$ cat src/rtl/tx_prbs_upsampler.sv
// PRBS9 QPSK symbol source with zero-stuffed upsampling by OS and a CLK_DIV tick divider.
// One lane per quadrature branch; each lane owns its LFSR and registered symbol/bit outputs.

module tx_prbs_lane #(
    parameter int         NB_OUTPUT = 8,
    parameter int         AMPLITUDE = 64,
    parameter logic [8:0] SEED      = 9'h1AA
) (
    input  logic                        i_clock,
    input  logic                        i_reset,
    input  logic                        i_tick,
    input  logic                        i_symbol,
    output logic signed [NB_OUTPUT-1:0] o_symb,
    output logic                        o_bit
);

    localparam logic signed [NB_OUTPUT-1:0] POS = NB_OUTPUT'(AMPLITUDE);
    localparam logic signed [NB_OUTPUT-1:0] NEG = -POS;

    logic [8:0] prbs;

    // x^9+x^5+1; an all-zero register is a lock-up state, so recover to the seed
    always_ff @(posedge i_clock or posedge i_reset) begin
        if (i_reset) begin
            prbs <= SEED;
        end else if (prbs == 9'd0) begin
            prbs <= SEED;
        end else if (i_tick && i_symbol) begin
            prbs <= {prbs[7:0], prbs[8] ^ prbs[4]};
        end
    end

    always_ff @(posedge i_clock or posedge i_reset) begin
        if (i_reset) begin
            o_symb <= '0;
            o_bit  <= 1'b0;
        end else if (i_tick) begin
            if (i_symbol) begin
                o_symb <= prbs[8] ? NEG : POS;
                o_bit  <= prbs[8];
            end else begin
                o_symb <= '0;
            end
        end
    end

endmodule

module tx_prbs_upsampler #(
    parameter int         NB_OUTPUT  = 8,
    parameter int         NBF_OUTPUT = 7,
    parameter int         AMPLITUDE  = 64,
    parameter int         OS         = 4,
    parameter int         CLK_DIV    = 1,
    parameter logic [8:0] SEED_I     = 9'h1AA,
    parameter logic [8:0] SEED_Q     = 9'h1FE,
    localparam int        PW         = (OS > 1) ? $clog2(OS) : 1
) (
    input  logic                        i_clock,
    input  logic                        i_reset,
    input  logic                        i_enable,
    output logic signed [NB_OUTPUT-1:0] o_symb_I,
    output logic signed [NB_OUTPUT-1:0] o_symb_Q,
    output logic                        o_valid,
    output logic                        o_bit_I,
    output logic                        o_bit_Q,
    output logic [PW-1:0]               o_phase
);

    localparam int NUM_LANES = 2;
    localparam int CW        = (CLK_DIV > 1) ? $clog2(CLK_DIV) : 1;
    localparam logic [NUM_LANES-1:0][8:0] SEEDS = {SEED_Q, SEED_I};

    if (AMPLITUDE < 1 || AMPLITUDE > 2**(NB_OUTPUT-1) - 1) begin : g_bad_amplitude
        $error("AMPLITUDE out of range for NB_OUTPUT");
    end
    if (OS < 1 || CLK_DIV < 1) begin : g_bad_rate
        $error("OS and CLK_DIV must be at least 1");
    end
    if (NBF_OUTPUT >= NB_OUTPUT) begin : g_bad_format
        $error("NBF_OUTPUT must leave a sign bit");
    end
    if (SEED_I == 9'd0 || SEED_Q == 9'd0) begin : g_bad_seed
        $error("PRBS seeds must be nonzero");
    end

    logic [CW-1:0] tick_cnt;
    logic [PW-1:0] phase;
    logic          tick;
    logic          symbol_phase;

    logic [NUM_LANES-1:0][NB_OUTPUT-1:0] lane_symb;
    logic [NUM_LANES-1:0]                lane_bit;

    assign tick         = i_enable && (tick_cnt == CW'(CLK_DIV - 1));
    assign symbol_phase = (phase == '0);

    always_ff @(posedge i_clock or posedge i_reset) begin
        if (i_reset) begin
            tick_cnt <= '0;
        end else if (i_enable) begin
            tick_cnt <= tick ? '0 : tick_cnt + CW'(1);
        end
    end

    always_ff @(posedge i_clock or posedge i_reset) begin
        if (i_reset) begin
            phase <= '0;
        end else if (tick) begin
            phase <= (phase == PW'(OS - 1)) ? '0 : phase + PW'(1);
        end
    end

    // Strobe and phase tag are registered alongside the lane samples so they stay aligned
    always_ff @(posedge i_clock or posedge i_reset) begin
        if (i_reset) begin
            o_valid <= 1'b0;
            o_phase <= '0;
        end else begin
            o_valid <= tick;
            if (tick) begin
                o_phase <= phase;
            end
        end
    end

    for (genvar g = 0; g < NUM_LANES; g++) begin : g_lane
        tx_prbs_lane #(
            .NB_OUTPUT (NB_OUTPUT),
            .AMPLITUDE (AMPLITUDE),
            .SEED      (SEEDS[g])
        ) u_lane (
            .i_clock  (i_clock),
            .i_reset  (i_reset),
            .i_tick   (tick),
            .i_symbol (symbol_phase),
            .o_symb   (lane_symb[g]),
            .o_bit    (lane_bit[g])
        );
    end

    assign o_symb_I = lane_symb[0];
    assign o_symb_Q = lane_symb[1];
    assign o_bit_I  = lane_bit[0];
    assign o_bit_Q  = lane_bit[1];

endmodule
$ cat config.mk
export PLATFORM = asap7
export DESIGN_NAME = tx_prbs_upsampler
export DESIGN_NICKNAME = d
export VERILOG_FILES = /design/src/rtl/tx_prbs_upsampler.sv
export SDC_FILE = /design/constraint.sdc
export NUM_CORES = 1
export LEC_CHECK = 0
export ABC_CLOCK_PERIOD_IN_PS = 280
export BUFFER_PORTS_ARGS = -buffer_cell BUFx4_ASAP7_75t_R
export CAP_MARGIN = 20
export CORE_ASPECT_RATIO = 1.25
export CORE_UTILIZATION = 51
export CORNER = WC
export CTS_CLUSTER_DIAMETER = 8
export DETAILED_ROUTE_END_ITERATION = 10
export PLACE_DENSITY = 0.77
export SLEW_MARGIN = 20
export SYNTH_ARGS = -nofsm -noshare
export SYNTH_HDL_FRONTEND = slang
export SYNTH_SLANG_ARGS = --single-unit
$ cat constraint.sdc
# times in ps, capacitances in fF
create_clock -name i_clock -period 280 [get_ports i_clock]
set_input_delay 84 -clock i_clock [delete_from_list [all_inputs] [get_ports i_clock]]
set_output_delay 84 -clock i_clock [all_outputs]
set_load 2 [all_outputs]
Word level (Yosys, flattened, before mapping)
Index checks and enable logic that the tools add are counted.
W data, S select, Z words.

operators by class
  bitwise logic cells = 3
  add/subtract/negate cells = 2
  equal/unequal tests = 1
  mux-type cells = 10
  reductions and logical operators = 8

operators by type and width
  operator               count
  $mux W9                4
  $mux W8                4
  $logic_not A9 Y1       2
  $reduce_bool A2 Y1     2
  $add A2 B1 Y2 const B  1
  $eq A2 B2 Y1 const B   1
  $logic_and A1 B1 Y1    2
  $logic_not A2 Y1       1
  $mux W2                1
  $reduce_and A2 Y1      1
  $xor A1 B1 Y1          2
  $add A1 B1 Y1 const B  1
  $mux W1                1
  $not A1 Y1             1

word-level totals
  output and inout port bits = 21
  input bits = 3
  register bits after elaboration = 42
  word-level logic and storage cells = 34

Depth between registers and ports, before layout
Gate-level depths: netlist of the first run.

  word-level depth = 5
  depth in mapped cells = 5
  mapped depth without buffers = 4

Hierarchy
From an unflattened synthesis of the first run, not the netlist that was laid out.

second synthesis, totals
  cells, all modules = 153
  area, all modules = 22.366 µm²

by module, submodules not included
  module                            seq. area each (µm²)  cells an instance  times used  area each (µm²)
  tx_prbs_lane at g_lane[0].u_lane  4.549                 65                 1           9.390
  tx_prbs_lane at g_lane[1].u_lane  4.549                 66                 1           9.287
  tx_prbs_upsampler                 2.274                 22                 1           3.689

Worst setup path before layout of the first run
No wires, ideal clock.

  path kind = register -> register
  start point = register phase[0]
  end point = register g_lane[1].u_lane.prbs[6]
  stages on the path, launching flop included = 5
  required time = 246.1 ps
  clock period less this slack = 314.2 ps
  setup slack = -34.2 ps
  arrival time = 280.4 ps
  path buffers = 1
  library setup time = 33.9 ps
  path through = DFFASRHQNx1 AND4x2 BUFx4f OR2x2 AO21x2

on the way
  word-level cells in the longest chain between the ends = 3

ends and longest elaborated chain
  item                                 RTL line  RTL
  start, declared                      88        logic [PW-1:0] phase;
  start signal, assigned               110       phase <= (phase == PW'(OS - 1)) ? '0 : phase + PW'(1);
  $logic_not A2 Y1                     96        assign symbol_phase = (phase == '0);
  $logic_and A1 B1 Y1                  28        end else if (i_tick && i_symbol) begin
  $reduce_bool A2 Y1 (no source line)  --
  end signal, assigned                 29        prbs <= {prbs[7:0], prbs[8] ^ prbs[4]};
  end, declared                        20        logic [8:0] prbs;

Every way passes these cells.
A chain may end at the register's enable or synchronous reset.

Worst setup path after layout of the first run
  start point = register g_lane[0].u_lane.o_symb[6]
  end point = output o_symb_I[6]

RTL lines
  item                    RTL line  RTL
  start, declared         13        output logic signed [NB_OUTPUT-1:0] o_symb,
  start signal, assigned  39        o_symb <= prbs[8] ? NEG : POS;
  end, declared           62        output logic signed [NB_OUTPUT-1:0] o_symb_I,

No word-level cell between the ends.

==> run summary, run 1 <==
Status = finished with violations
Failing checks = negative setup slack
DP Area = 26.8 µm²
Starting Density = 0.529
Core Box Area = 39.8 µm²
Clk root buf = BUFx2
Synth Instances = 145
Avg WL per Cell = 1.66 µm
Final worst slack = -50.2 ps
I/O Buffers = 11
Power density over the cells = 17700 mW/mm²
Skew-Pair Late Insertion Delay = 80 ps
H-tree depth = 2
Slew Viols, Final = 0
Critical Path Fanout Max = 3
Row Count = 26
Hold WS = 19.4 ps
Count leader, synth = DFFASRHQNx1
Delay-heaviest family, CP = flip-flops
Crit end category = output port
Cell Area, Synth = 21.0 µm²
Final hold violation count = 0
Die area = 71.1 µm²
Synth area leader = DFFASRHQNx1
Worst slew margin = 0.772
Endpoints failing setup = 33
Crit path DAT = 246 ps
Final WL = 490 µm
Remaining global-route overflow = 0
Chip width = 7.74 µm
Fillers = 132
Fin area = 32.5 µm²
Yosys Warn Count = 1
Cell chain of the critical path = INVx2 -> BUFx6f
Peak VDD IR = 10.1 mV
Max-cap violation count = 0
First-pass GRT wire length = 697 µm
# diodes = 0
Crit path kind = flip-flop to output port
Routed Antenna Nets = 0
Area grow syn2layout = 54.6%
Clock Tree Buf Depth = 2
Post-route minimum period = 330 ps
Leakage power = 0.423 µW
Crit share post-route = 1.18
I/O Pins = 24
Hold Path Class = input port to asynchronous set/reset pin
Area share of the largest cell type after synthesis = 0.523
Worst-path clk slew = 53 ps
Asr flop ratio synth = 1.00
Reg2Reg Depth = 5
Die Height = 9.18 µm
RSZ-0062 raised after global routing = yes
DPL Wire Length = 263 µm
Critical Path RT = 196 ps
CP peak stage delay = 105 ps
Unique masters post-synth = 26
# DRC = 0
Primary FF master, synth = DFFASRHQNx1
Critical path buffers and inverters = 2
Crit start category = flip-flop
Synthesized flop and latch total = 29
Gpl congestion = 0.508
Most frequent cells after synthesis = 29 x DFFASRHQNx1, 21 x INVx1, 16 x NAND2x1, 13 x BUFx2
Crit. path cell count = 2
DRT iter0 DRCs = 21
Clk_skew = 11.0 ps
# clock sinks = 29
CTS buffer count = 5
Via-to-Cell Ratio = 5.32
Via count = 1575
Drt first pass iters = 3
Fin nets = 246
Avg Cell Area, Syn = 0.145 µm²
CP max-delay cell = DFFASRHQNx1
Top post-synthesis cells by area = DFFASRHQNx1 52%, NAND2x1 6.7%, AO21x2 5.3%
Max Freq = 3.03 GHz
Slew @ Worst Pin = 72.9 ps
Largest net degree at the start of global routing = 12
Share of layout cells above drive strength 1 = 0.549
Sequential area share after synthesis = 0.523
Tot GR Track Use = 0.0786
Vias in the first global route = 1462
CTS tree = built
what timing repair did:
action / CTS / global route
gates cloned: 3 / 0
pin swaps: 6 / 12
endpoints found under the setup margin: 29 / 36
hold buffers: 0 / 0
setup buffers: 20 / 7
gates resized for setup: 58 / 23
final timing paths:
path                                                 end                  startpoint  slack [ps]
worst min-delay path              g_lane[0].u_lane.o_bit                     i_reset          19
max in group asynchronous       g_lane[0].u_lane.prbs[5]                     i_reset         153
worst max register to register  g_lane[1].u_lane.prbs[5]                    tick_cnt         -41
min in group i_clock                            tick_cnt                    i_enable          48
worst min register to register                o_phase[1]                  o_phase[1]         109
worst max-delay path                         o_symb_I[6]  g_lane[0].u_lane.o_symb[6]         -50
layout by cell type, fill, tap and decap left out, types with 3 or more instances in the layout:
cell          n
INVx1        15
BUFx3         4
BUFx6f       23
AND4x1        3
INVx2         6
TIEHIx1      29
BUFx12f       5
NAND2x1       7
OR2x2        11
AND2x4        6
OA21x2        4
AO21x1        3
NAND2x2       9
BUFx2        39
NOR2x1        5
AO21x2       11
DFFASRHQNx1  29
TIELOx1      12
AOI21x1       3
worst register-to-register path, stage delays in order, from the launching register on:
cell and delay (ps):
DFFASRHQNx1 99, AND4x2 69, BUFx6f 37, BUFx6f 29
OR2x2 27, AO21x1 26
cells by family (layout without fill, tap and decap cells):
| logic type | count (synthesis) | count (layout) | share of synthesized area |
|---|---|---|---|
| AOI/OAI and AO/OA | 23 | 23 | 0.114 |
| xor gates and xnor gates | 4 | 4 | 0.0305 |
| buffers and inverters | 39 | 99 | 0.121 |
| DFF | 29 | 29 | 0.523 |
| other | 2 | 41 | 0.00416 |
| and+or+nand+nor | 48 | 48 | 0.207 |
stage by stage:
| step | total power, µW | worst slack, ps | setup TNS (ps) | utilization | instances |
|---|---|---|---|---|---|
| 4_1_cts | 540 | -38.6 | -856 | 0.786 | 291 |
| 2_1_floorplan | 340 | -31.1 | -511 | - | 184 |
| 6_report | 576 | -50.2 | -960 | 0.817 | 296 |
| 5_1_grt | 593 | -60.6 | -1204 | 0.817 | 296 |
| 3_5_place_dp | 402 | -38.3 | -632 | 0.672 | 260 |
| 3_3_place_gp | 397 | -36.8 | -605 | 0.672 | 260 |
power by group:
| group | internal, µW | switching [µW] |
|---|---|---|
| Clock | 39.0 | 36.7 |
| Combinational | 189 | 130 |
| Sequential | 156 | 24.4 |
routing by layer:
| metal | part of all wire | wire length (µm) | GRT usage | vias to the layer above |
|---|---|---|---|---|
| M2 | 0.30 | 146 | 0.158 | 860 |
| M3 | 0.57 | 281 | 0.162 | 106 |
| M6 | 0 | 0 | 0 | 0 |
| M7 | 0 | 0 | 0 | - |
| M5 | 0.035 | 17 | 0.0326 | 0 |
| M1 | - | - | - | 587 |
| M4 | 0.092 | 45 | 0.0302 | 22 |
flip-flops by register name (all words and copies together) (netlist names):
register              count
g_lane.u_lane.prbs       18
g_lane.u_lane.o_symb      3
g_lane.u_lane.o_bit       2
o_phase                   2
phase                     2
o_valid                   1
tick_cnt                  1
final cells by class:
cell class | instances | area [µm²] | area share
tap | 52 | 1.52 | 0.0466
clock inverter | 1 | 0.0875 | 0.00269
multi-input combinational | 75 | 8.46 | 0.260
inverter | 22 | 1.09 | 0.0336
timing repair buffer | 69 | 7.81 | 0.240
tie | 41 | 1.79 | 0.0551
sequential | 29 | 11.0 | 0.338
clock buffer | 7 | 0.773 | 0.0238
No activity file was read; power rests on OpenSTA's default activity.
==> inputs of run 2 (changes only) <==
Settings changed: CORE_UTILIZATION 51 to 40, PLACE_DENSITY 0.77 to unset.
==> run summary, run 2 (synthesis gave the netlist of run 1 again) <==
Status = finished with violations
Failing checks = negative setup slack
Critical Path Fanout Max = 3
Clk root buf = BUFx2
Tot GR Track Use = 0.0608
Cts hold-fix bufs = 0
Largest net degree at the start of global routing = 30
H-tree depth = 2
Fin nets = 239
Row Count = 29
CTS tree = built
Critical R2R Launch = tick_cnt
Area grow syn2layout = 44.2%
Crit end category = output port
DP Area = 26.8 µm²
Core Box Area = 50.3 µm²
Share of layout cells above drive strength 1 = 0.500
RSZ-0062 raised after global routing = yes
Worst-path clk slew = 39 ps
# clock sinks = 29
Die area = 85.8 µm²
Crit path DAT = 228 ps
Top routing layer in use = M5
Total power = 513 µW
Final worst slack = -31.8 ps
Hold WS = 51.9 ps
Routed Antenna Nets = 0
Gpl congestion = 0.483
Commonest non-fill, non-tap cells in the layout = 39 x BUFx2, 29 x DFFASRHQNx1, 29 x TIEHIx1
Final hold violation count = 0
Avg WL per Cell = 1.30 µm
# DRC = 0
DPL Wire Length = 256 µm
DRT iter0 DRCs = 11
Remaining global-route overflow = 0
Crit start category = flip-flop
Critical Path RT = 196 ps
Total Neg Setup Slack = -629 ps
Fillers = 298
Post-route minimum period = 312 ps
Final WL = 382 µm
Clock Tree Buf Depth = 2
Crit share post-route = 1.11
M3 routed WL = 216 µm
Max reg flops = 18
Max Freq = 3.21 GHz
First-pass GRT wire length = 637 µm
Starting Density = 0.418
Most common cell after layout, fill and taps aside = BUFx2
M2 WL = 118 µm
Reg2Reg Depth = 4
Drt first pass iters = 3
I/O Buffers = 11
I/O Pins = 24
Cell chain of the critical path = INVx2 -> BUFx6f
Clk_skew = 6.59 ps
Via-to-Cell Ratio = 4.95
Fin area = 30.3 µm²
Chip width = 8.49 µm
CP peak stage delay = 99 ps
Power density over the cells = 16900 mW/mm²
CTS buffer count = 5
Die Height = 10.1 µm
Crit path kind = flip-flop to output port
Peak VDD IR = 3.40 mV
Hold Path Class = input port to asynchronous set/reset pin
Slew @ Worst Pin = 87.1 ps
Max-cap violation count = 0
Skew-Pair Late Insertion Delay = 72 ps
Via count = 1456
DR WL M4 = 26 µm
Flop2flop setup slack = -25 ps
CP max-delay cell = DFFASRHQNx1
Reg2reg end = g_lane[1].u_lane.prbs[5]
Biggest registers after layout = g_lane.u_lane.prbs x18, g_lane.u_lane.o_symb x3
Worst slew margin = 0.728
Leakage power = 0.355 µW
Slew Viols, Final = 0
Endpoints failing setup = 32
Vias in the first global route = 1461
# diodes = 0
Biggest register = g_lane.u_lane.prbs
[run 2: cell types whose count changed in the layout (fill, tap and decap cells not counted), sizes merged]
cell  before  now
BUF       76   69
INV       23   22
[run 2: final cells by class]
| cell class | instances | area [µm²] | area share |
|---|---|---|---|
| Sequential cell | 29 | 11.0 | 0.362 |
| Multi-Input combinational cell | 75 | 7.86 | 0.259 |
| Timing Repair Buffer | 62 | 6.31 | 0.208 |
| Tie cell | 41 | 1.79 | 0.0591 |
| Tap cell | 58 | 1.69 | 0.0557 |
| Inverter | 22 | 1.08 | 0.0356 |
| Clock buffer | 7 | 0.612 | 0.0202 |
[run 2: repair_timing]
action | 4_1_cts | 5_1_grt
resized for setup | 38 | 13
gates cloned | 3 | 0
setup endpoints to repair | 31 | 33
pin swaps | 3 | 3
setup buffers | 13 | 6
[run 2: power by group]
| group | switching [µW] | internal, µW |
|---|---|---|
| clock network | 30.2 | 26.3 |
| logic | 109 | 168 |
| registers | 22.5 | 157 |
| total | 161 | 351 |
[run 2: how the worst max path moves through the flow]
stage	from	end	slack, ps	cells after the start
after floorplan	phase[0]	g_lane[0].u_lane.prbs[5]	-31	5
after global placement	i_enable	g_lane[1].u_lane.prbs[0]	-33	5
after detailed placement	i_enable	g_lane[1].u_lane.prbs[0]	-37	5
after CTS	g_lane[0].u_lane.o_symb[6]	o_symb_Q[6]	-33	2
after global routing	g_lane[0].u_lane.o_symb[6]	o_symb_Q[6]	-43	2
final	g_lane[0].u_lane.o_symb[6]	o_symb_Q[6]	-32	2
[run 2: critical path, delay by kind of cell, from the launching register on]
kind | cells | cell delay [ps]
buf+inv | 2 | 57
flops | 1 | 99
[run 2: metrics by stage]
step                instances  setup WS, ps   util
global placement          265         -33.5  0.533
CTS                       288         -33.1  0.589
floorplan                 184         -31.1      -
detailed placement        265         -37.0  0.533
global route              294         -42.6  0.603
finish                    294         -31.8  0.603
[run 2: layer usage]
metal | global-route usage | up-vias
M4 | 0.0211 | 25
M6 | 0 | 0
M3 | 0.134 | 61
M2 | 0.111 | 797
M7 | 0 | -
M5 | 0.0300 | 0
M1 | - | 573
